--- config.mk ---
export PLATFORM = asap7
export DESIGN_NAME = eth_frame_pattern_ctrl
export DESIGN_NICKNAME = d
export VERILOG_FILES = /design/src/rtl/eth_frame_pattern_ctrl.sv
export SDC_FILE = /design/constraint.sdc
export NUM_CORES = 1
export LEC_CHECK = 0
export ABC_AREA = 0
export BUFFER_PORTS_ARGS = -buffer_cell BUFx2_ASAP7_75t_R
export CAP_MARGIN = 40
export CORE_UTILIZATION = 60
export CORNER = TC
export CTS_BUF_LIST = BUFx16f_ASAP7_75t_R
export DETAILED_ROUTE_END_ITERATION = 10
export GPL_TIMING_DRIVEN = 0
export PLACE_DENSITY_LB_ADDON = 0.25
export SLEW_MARGIN = 30
export SYNTH_ARGS = -nofsm -noshare
export SYNTH_HDL_FRONTEND = slang
export SYNTH_SLANG_ARGS = --single-unit
--- constraint.sdc ---
# times in ps, capacitances in fF
create_clock -name clk -period 730 [get_ports clk]
set_input_delay 219 -clock clk [delete_from_list [all_inputs] [get_ports clk]]
set_output_delay 219 -clock clk [all_outputs]
set_load 5 [all_outputs]
--- src/rtl/eth_frame_pattern_ctrl.sv ---
// Writes one pattern slot (0..2) of the shared 2048 x 30-bit frame-pattern memory from a
// host byte stream, pads the tail with don't-care words, and holds that slot's match enable low meanwhile.
`timescale 1ns/1ps
module eth_frame_pattern_ctrl #(
  parameter int unsigned DRAIN_CYCLES = 8
) (
  input  logic        clk,
  input  logic        rst_n,
  input  logic [2:0]  cfg_en,
  output logic [2:0]  match_en,
  input  logic        upd_req,
  input  logic [1:0]  upd_slot,
  input  logic [10:0] upd_len,
  output logic        upd_busy,
  output logic        upd_ack,
  output logic        upd_err,
  input  logic        pat_valid,
  output logic        pat_ready,
  input  logic [7:0]  pat_data,
  input  logic        pat_dc,
  input  logic        pat_end,
  output logic        mem_we,
  output logic [10:0] mem_addr,
  output logic [29:0] mem_wdata,
  output logic [2:0]  mem_wstrb
);

  typedef enum logic [2:0] {
    IDLE  = 3'd0,
    CHECK = 3'd1,
    DRAIN = 3'd2,
    WRITE = 3'd3,
    FILL  = 3'd4,
    ACK   = 3'd5
  } state_t;

  localparam logic [7:0] DRAIN_LOAD = 8'(DRAIN_CYCLES - 32'd1);

  function automatic logic [2:0] slot_onehot(input logic [1:0] slot);
    logic [2:0] oh;
    case (slot)
      2'd0:    oh = 3'b001;
      2'd1:    oh = 3'b010;
      2'd2:    oh = 3'b100;
      default: oh = 3'b000;
    endcase
    return oh;
  endfunction

  // Lane k holds data in [8k+7:8k], dc at bit 24+2k and end at bit 25+2k.
  function automatic logic [29:0] lane_word(input logic [1:0] slot, input logic pend,
                                            input logic pdc, input logic [7:0] pdata);
    logic [29:0] w;
    w = 30'd0;
    case (slot)
      2'd0: begin w[7:0]   = pdata; w[24] = pdc; w[25] = pend; end
      2'd1: begin w[15:8]  = pdata; w[26] = pdc; w[27] = pend; end
      2'd2: begin w[23:16] = pdata; w[28] = pdc; w[29] = pend; end
      default: w = 30'd0;
    endcase
    return w;
  endfunction

  state_t      state_r, state_s;
  logic [1:0]  slot_r, slot_s;
  logic [10:0] len_r, len_s;
  logic [7:0]  drain_r, drain_s;
  logic [11:0] addr_r, addr_s;
  logic        force_s, err_s, we_s;
  logic [10:0] waddr_s;
  logic [29:0] wdata_s;
  logic [2:0]  wstrb_s;

  logic [2:0]  match_en_r;
  logic        busy_r, ack_r, err_r, ready_r, we_r;
  logic [10:0] waddr_r;
  logic [29:0] wdata_r;
  logic [2:0]  wstrb_r;

  // Next-state, counter and write-issue decode.
  always_comb begin
    state_s = state_r;
    slot_s  = slot_r;
    len_s   = len_r;
    drain_s = drain_r;
    addr_s  = addr_r;
    force_s = 1'b0;
    err_s   = 1'b0;
    we_s    = 1'b0;
    waddr_s = 11'd0;
    wdata_s = 30'd0;
    wstrb_s = 3'b000;
    case (state_r)
      IDLE: begin
        if (upd_req) begin
          state_s = CHECK;
          slot_s  = upd_slot;
          len_s   = upd_len;
        end else begin
          state_s = IDLE;
        end
      end
      CHECK: begin
        if ((slot_r == 2'd3) || (len_r == 11'd0)) begin
          state_s = ACK;
          err_s   = 1'b1;
        end else begin
          force_s = 1'b1;
          drain_s = DRAIN_LOAD;
          state_s = DRAIN;
        end
      end
      DRAIN: begin
        force_s = 1'b1;
        if (drain_r == 8'd0) begin
          state_s = WRITE;
          addr_s  = 12'd0;
        end else begin
          drain_s = drain_r - 8'd1;
        end
      end
      WRITE: begin
        force_s = 1'b1;
        if (pat_valid) begin
          we_s    = 1'b1;
          waddr_s = addr_r[10:0];
          wdata_s = lane_word(slot_r, pat_end, pat_dc, pat_data);
          wstrb_s = slot_onehot(slot_r);
          addr_s  = addr_r + 12'd1;
          if (addr_r[10:0] == (len_r - 11'd1)) begin
            state_s = FILL;
          end else begin
            state_s = WRITE;
          end
        end else begin
          state_s = WRITE;
        end
      end
      FILL: begin
        force_s = 1'b1;
        // addr_r wraps into bit 11 once word 2047 has been issued; ACK waits one more cycle.
        if (!addr_r[11]) begin
          we_s    = 1'b1;
          waddr_s = addr_r[10:0];
          wdata_s = lane_word(slot_r, 1'b0, 1'b1, 8'h00);
          wstrb_s = slot_onehot(slot_r);
          addr_s  = addr_r + 12'd1;
        end else begin
          state_s = ACK;
        end
      end
      ACK: begin
        state_s = IDLE;
      end
      default: begin
        state_s = IDLE;
      end
    endcase
  end

  // FSM state and sequencing counters.
  always_ff @(posedge clk or negedge rst_n) begin
    if (!rst_n) begin
      state_r <= IDLE;
      slot_r  <= 2'd0;
      len_r   <= 11'd0;
      drain_r <= 8'd0;
      addr_r  <= 12'd0;
    end else begin
      state_r <= state_s;
      slot_r  <= slot_s;
      len_r   <= len_s;
      drain_r <= drain_s;
      addr_r  <= addr_s;
    end
  end

  // Registered outputs; the write port lags its handshake by one cycle.
  always_ff @(posedge clk or negedge rst_n) begin
    if (!rst_n) begin
      match_en_r <= 3'b000;
      busy_r     <= 1'b0;
      ack_r      <= 1'b0;
      err_r      <= 1'b0;
      ready_r    <= 1'b0;
      we_r       <= 1'b0;
      waddr_r    <= 11'd0;
      wdata_r    <= 30'd0;
      wstrb_r    <= 3'b000;
    end else begin
      match_en_r <= cfg_en & ~(force_s ? slot_onehot(slot_r) : 3'b000);
      busy_r     <= (state_s != IDLE);
      ack_r      <= (state_s == ACK);
      err_r      <= err_s;
      ready_r    <= (state_s == WRITE);
      we_r       <= we_s;
      waddr_r    <= waddr_s;
      wdata_r    <= wdata_s;
      wstrb_r    <= wstrb_s;
    end
  end

  assign match_en  = match_en_r;
  assign upd_busy  = busy_r;
  assign upd_ack   = ack_r;
  assign upd_err   = err_r;
  assign pat_ready = ready_r;
  assign mem_we    = we_r;
  assign mem_addr  = waddr_r;
  assign mem_wdata = wdata_r;
  assign mem_wstrb = wstrb_r;

endmodule

==> results of run 1 <==
## logic make-up after synthesis
| group | after synthesis | synth area share |
|---|---|---|
| buffers and inverters | 95 | 0.0804 |
| other | 1 | 0.000722 |
| DFF | 88 | 0.551 |
| and+or+nand+nor | 144 | 0.223 |
| AOI/OAI and AO/OA | 53 | 0.0919 |
| xor gates and xnor gates | 20 | 0.0529 |
## sequential cells by signal, indices dropped and copies added (netlist names)
signal,count
addr_r,12
drain_r,8
len_r,11
match_en,3
mem_addr,11
mem_wdata,30
mem_we,1
mem_wstrb,3
pat_ready,1
slot_r,2
state_r,3
upd_ack,1
upd_busy,1
upd_err,1
## worst min path at each step
| stage | startpoint | end | slack [ps] |
|---|---|---|---|
| 6_report | drain_r[2] | drain_r[2] | 63 |
| 5_1_grt | drain_r[2] | drain_r[2] | 64 |
| 4_1_cts | drain_r[2] | drain_r[2] | 63 |
| 3_5_place_dp | drain_r[2] | drain_r[2] | 63 |
| 3_3_place_gp | drain_r[2] | drain_r[2] | 61 |
| 2_1_floorplan | drain_r[2] | drain_r[2] | 59 |
## layout make-up
cell class              count  area [sq um]
clock inverters             7          1.20
tie cells                  88          3.85
multi-input cells         217          22.3
flip-flops and latches     88          33.4
inverters                  82          3.66
plain buffers              13          1.21
clock buffers               9          2.89
fillers                   458          19.9
well taps                  72          2.10
repair buffers             83          6.63
## worst register-to-register path, stage by stage, from the launching register on
cell and delay [ps]:
DFFASRHQNx1 75, AND3x2 45, AND5x2 48, AO211x2 47
NAND2x2 23, OR2x2 29, BUFx6f 22, INVx6 11
BUFx12f 19, AND3x2 28
## layout by cell type (no fill, tap or decap), drive strengths merged, types with 11 or more instances in the layout
master and instances:
AND2 39, AND3 23, AND4 13, AO21 25, BUF 105, DFFASRHQN 88
INV 87, NOR2 33, OA21 14, OR3 11, TIEHI 88, XOR2 13
## power by group through the flow
stage          combinational [mW]  clock [mW]  sequential, mW
3_5_place_dp                0.216           0           0.179
5_1_grt                     0.227       0.162           0.179
3_3_place_gp                0.210           0           0.178
4_1_cts                     0.217       0.157           0.177
2_1_floorplan               0.185           0           0.174
6_report                    0.218       0.156           0.177
## metal layers
metal / track usage / vias to the layer above
M7: 0 / -
M6: 0 / 0
M5: 0.0314 / 0
M4: 0.0253 / 42
M3: 0.187 / 269
M2: 0.199 / 2081
M1: - / 1536
==> impl_metrics.csv, run 1 <==
group,metric,value,unit
setup_path,cp.depth,9,
power,internal_power,0.343,mW
setup_path,r2r_slack,362,ps
final_layout,fin_cells,659,
detailed_routing,drcViolationCount,0,
final_layout,drive_gt1_frac,0.339,
placed_design,dpl.hpwl,818,um
power,powerDensity,7140,nW/um^2
synthesis,avgSynthCellArea,0.151,sq um
detailed_routing,wl_m3,541,um
synthesis,yosysWarnings,1,
synthesis,synth_top_area_cell,"DFFASRHQNx1",
sta,period_minus_slack,436,ps
clocking,clock-root-buffer,"BUFx16f",
floorplan,die_area,145,sq um
detailed_routing,drtIter0Drc,110,
power,power_frac_clock,0.284,
final_layout,stdcell_area,77.2,sq um
sta,max_clock_freq,2290,MHz
floorplan,ios,82,
synthesis,synth_top_area_frac,0.551,
setup_path,crit_fanout,10,
setup_path,cp-end-kind,"flop",
floorplan,die_h,12.0,um
setup_path,worst-path-buf-inv,4,
power,comb_power_share,0.395,
synthesis,synth.top_cells.by_area,"DFFASRHQNx1, INVx1, AND2x2",
detailed_routing,vias,3928,
setup_path,cp.required,756,ps
power,p_sw_frac,0.379,
global_route,grt_pass1_wl,1720,um
floorplan,num_rows,36,
setup_path,worstSetupStartpoint,"pat_valid",
synthesis,syn_inst,401,
floorplan,fp.dieW,12.0,um
placed_design,placedInstanceArea,73.1,sq um
detailed_routing,top_layer,"M5",
synthesis,synth.cell_area,60.6,sq um
global_route,grt_max_degree,46,
min_path,holdPathStages,1,
run_status,status,"complete, no violations",
power,totalPowerFinal,0.552,mW
power,cellLeakagePower,56.3,nW
sta,drv_slew,0,
clocking,cts_inserted_buffers,9,
setup_path,cp.arrival,463,ps
setup_path,slowest_stage,"AO211x2",
detailed_routing,drtPass1Iterations,4,
global_route,grt-ovfl-total,0,
global_route,first_global_vias,3706,
placed_design,placed_cells,643,
synthesis,synthMostInstantiatedCell,"DFFASRHQNx1",
power,switching_power,0.209,mW
synthesis,synthTopCellsByCount,"DFFASRHQNx1, INVx1, AND2x2",
detailed_routing,wirelength,1050,um
clocking,clkLatencyLatePin,50,ps
setup_path,reg2reg_to,"mem_wstrb[2]",
synthesis,synth_cell_types,35,
synthesis,ys_seq_area_frac,0.551,
global_route,grt_use_total,0.0902,
sta,rsz0062_at_grt,"false",
clocking,clock_path_buffers,2,
final_layout,fin_nets,612,
sta,max_slew.worst_pin.slew,71.9,ps
final_layout,n_antenna_cell,0,
clocking,cts.clk_slew.worst_paths,13,ps
final_layout,fin_util,0.795,
setup_path,r2r_start,"drain_r[1]",
synthesis,synth_ff_type,"DFFASRHQNx1",
sta,hold_violations,0,
job,max_cap_violations,0,
sta,slew_headroom,0.775,
clocking,htreeDepth,3,
power,power.share.sequential,0.321,
detailed_routing,wl_per_cell,1.60,um
clocking,cts_resized,0,
detailed_routing,wl_m2,367,um
floorplan,design.core.area,97.1,sq um
detailed_routing,ant_nets,0,
placed_design,dp_slack,250,ps
floorplan,start_util,0.624,
sta,fin_worst_skew,5.50,ps
sta,finalSetupViolations,0,
setup_path,criticalPathCategory,"in2reg",
clocking,cts_hold_buf,0,
placed_design,gp_congestion,0.536,
detailed_routing,wl_m4,106,um
setup_path,max_stage_delay,48,ps
clocking,clock_sinks,88,
setup_path,reg2regPathDepth,9,
setup_path,crit_path_start_kind,"primary input",
sta,period_share,0.597,
final_layout,synthToLayoutAreaGrowth,27.4,%
placed_design,numPortBuffers,81,
setup_path,cp_cell_sequence,"BUFx2 > AND4x1 > AO211x2 > NAND2x2 > OR2x2 > BUFx6f > INVx6 > BUFx12f > AND3x2",
clocking,cts_tree,"done",
synthesis,synth-seq-cells,88,
sta,whs,62.7,ps
power,vdd_drop_max,0.00286,V
sta,finalWorstSetupSlack,294,ps
sta,tns,0,ps
min_path,hold_path.class,"reg2reg",
setup_path,cp_top_family,"simple AND/OR/NAND/NOR gates",
synthesis,synthArstFlopShare,1.00,
setup_path,crit_end,"mem_wstrb[2]",
detailed_routing,viasPerCell,5.96,
clocking,cts_setup_buffers,0,
No activity file was read; power rests on OpenSTA's default activity.
==> inputs of run 2 (changes only) <==
- ABC_AREA: 0 -> 1
- CORE_UTILIZATION: 60 -> 52
- clock period: 730 -> 380 ps (I/O delays scaled with it)
==> impl_metrics.csv, run 2 <==
group,metric,value,unit
setup_path,cp.arrival,383,ps
job,max_cap_violations,0,
setup_path,criticalPathCategory,"reg2reg",
clocking,cts_tree,"done",
clocking,htreeDepth,3,
min_path,hold_path.class,"reg2reg",
setup_path,cp.required,407,ps
synthesis,synth.cell_area,69.2,sq um
sta,whs,55.5,ps
setup_path,crit_fanout,10,
synthesis,synthTopCellsByCount,"INVx1, DFFASRHQNx1, NOR2x1",
clocking,cts_inserted_buffers,9,
clocking,cts_hold_buf,0,
synthesis,synthMostInstantiatedCell,"INVx1",
sta,tns,0,ps
synthesis,ys_seq_area_frac,0.482,
detailed_routing,drtIter0Drc,63,
setup_path,cpMostUsedCell,"NAND2x2",
setup_path,cp_top_family,"simple AND/OR/NAND/NOR gates",
final_layout,n_antenna_cell,0,
synthesis,synth.top_cells.by_area,"DFFASRHQNx1, INVx1, NOR2x1",
detailed_routing,drtPass1Iterations,3,
final_layout,synthToLayoutAreaGrowth,24.2,%
detailed_routing,vias,4408,
sta,slew_headroom,0.777,
setup_path,slowest_stage,"DFFASRHQNx1",
floorplan,ios,82,
power,power_frac_clock,0.458,
detailed_routing,ant_nets,0,
clocking,clock-root-buffer,"BUFx16f",
power,power.share.sequential,0.329,
final_layout,register_area,33.4,sq um
synthesis,synthArstFlopShare,1.00,
global_route,grt_max_degree,45,
setup_path,worst-path-buf-inv,2,
sta,hold_violations,0,
synthesis,synth-seq-cells,88,
power,comb_power_share,0.213,
clocking,cts.clk_slew.worst_paths,13,ps
final_layout,fill_cells,682,
floorplan,die_area,183,sq um
final_layout,final_common_cell,"INVx1",
clocking,clock_path_buffers,2,
clocking,clock_sinks,88,
clocking,clkLatencyLatePin,49,ps
placed_design,numPortBuffers,81,
power,vdd_drop_max,0.00472,V
synthesis,synth_top_area_frac,0.482,
run_status,status,"complete, no violations",
sta,max_clock_freq,2810,MHz
placed_design,dpl.hpwl,940,um
final_layout,drive_gt1_frac,0.265,
sta,period_minus_slack,356,ps
synthesis,synth_cell_types,32,
sta,fin_worst_skew,4.53,ps
floorplan,design.core.area,130,sq um
setup_path,r2r_slack,24,ps
synthesis,synth_ff_type,"DFFASRHQNx1",
placed_design,gp_congestion,0.543,
global_route,grt_use_total,0.0833,
global_route,grt_pass1_wl,1950,um
power,cellLeakagePower,66.2,nW
global_route,first_global_vias,4332,
detailed_routing,wirelength,1190,um
floorplan,fp.dieW,13.5,um
floorplan,die_h,13.5,um
power,internal_power,0.417,mW
sta,drv_slew,0,
sta,max_slew.worst_pin.slew,71.4,ps
setup_path,crit_path_start_kind,"flop",
final_layout,fin_nets,696,
setup_path,max_stage_delay,80,ps
synthesis,avgSynthCellArea,0.143,sq um
clocking,cts_resized,0,
setup_path,cp-end-kind,"flop",
final_layout,multi_input_area,29.4,sq um
power,switching_power,0.208,mW
sta,rsz0062_at_grt,"false",
floorplan,num_rows,42,
synthesis,syn_inst,485,
power,powerDensity,7270,nW/um^2
clocking,cts_setup_buffers,0,
final_layout,largest_reg_flops,30,
synthesis,yosysWarnings,1,
floorplan,start_util,0.530,
detailed_routing,wl_per_cell,1.57,um
power,p_sw_frac,0.333,
sta,period_share,0.936,
setup_path,cp_cell_sequence,"NAND2x2 > NOR2x2 > NAND2x2 > INVx2 > NAND2x1 > OR2x2 > NOR2x2 > NAND3x2 > NAND2x2 > OAI21x1 > BUFx3 > NAND2x1 > OAI21x1",
synthesis,synth_top_area_cell,"DFFASRHQNx1",
final_layout,final_cell_mix,"INVx1, BUFx2, DFFASRHQNx1, TIEHIx1, NOR2x1",
detailed_routing,drcViolationCount,0,
detailed_routing,viasPerCell,5.84,
sta,finalSetupViolations,0,
global_route,grt-ovfl-total,0,
run 2: cell count changes in the layout (fill, tap and decap cells not counted), sizes merged, moves of 8 or more:
cell   before  now
AND4       13    3
NOR2       33   50
AND3       23   36
NAND3       0   15
INV        87  113
AOI21       2   10
OA21       14    3
AND2       39   12
OAI21       4   25
NAND2       9   47
run 2: area by class of cell:
class	count	share of cell area
plain buffers	19	0.0187
clock buffers	9	0.0336
clock inverters	7	0.00883
inverters	107	0.0555
multi-input cells	270	0.342
flip-flops and latches	88	0.388
well taps	84	0.0285
tie cells	88	0.0448
repair buffers	83	0.0793
run 2: final timing paths:
path | end | startpoint | cells past startpoint
max | addr_r[8] | drain_r[0] | 13
min | drain_r[6] | drain_r[6] | 1
max reg2reg | addr_r[8] | drain_r[0] | 13
min reg2reg | drain_r[6] | drain_r[6] | 1
max in group asynchronous | mem_wdata[22] | rst_n | 2
min in group asynchronous | mem_addr[4] | rst_n | 1
run 2: stage by stage:
stage / instance area (sq um) / util / std cells / setup slack (ps) / total power [mW]
after floorplan: 73.0 / - / 572 / 42.1 / 0.312
after global placement: 81.3 / 0.624 / 737 / 26.8 / 0.335
after detailed placement: 82.2 / 0.630 / 739 / 19.9 / 0.341
after CTS: 85.9 / 0.658 / 755 / 24.7 / 0.627
after global routing: 85.9 / 0.658 / 755 / 12.1 / 0.643
final: 85.9 / 0.658 / 755 / 24.4 / 0.625
run 2: layer usage:
metal | track usage | share of wire | vias up | wire (um)
M7 | 0 | 0 | - | 0
M6 | 0 | 0 | 0 | 0
M5 | 0.0295 | 0.034 | 0 | 41
M4 | 0.0230 | 0.085 | 42 | 101
M3 | 0.183 | 0.52 | 214 | 618
M2 | 0.170 | 0.36 | 2407 | 428
M1 | - | - | 1745 | -
run 2: cell families after synthesis:
kind of cell,share of synthesized area
AO/OA/AOI/OAI,0.107
buffers and inverters,0.0921
XOR/XNOR,0.0491
AND/OR/NAND/NOR,0.269
flip-flops,0.482
other,0.000632
run 2: power groups by stage:
stage	clock network, mW	registers, mW	logic [mW]
6_report	0.286	0.205	0.133
2_1_floorplan	0	0.207	0.105
3_5_place_dp	0	0.209	0.132
5_1_grt	0.297	0.206	0.139
3_3_place_gp	0	0.209	0.127
4_1_cts	0.288	0.206	0.133
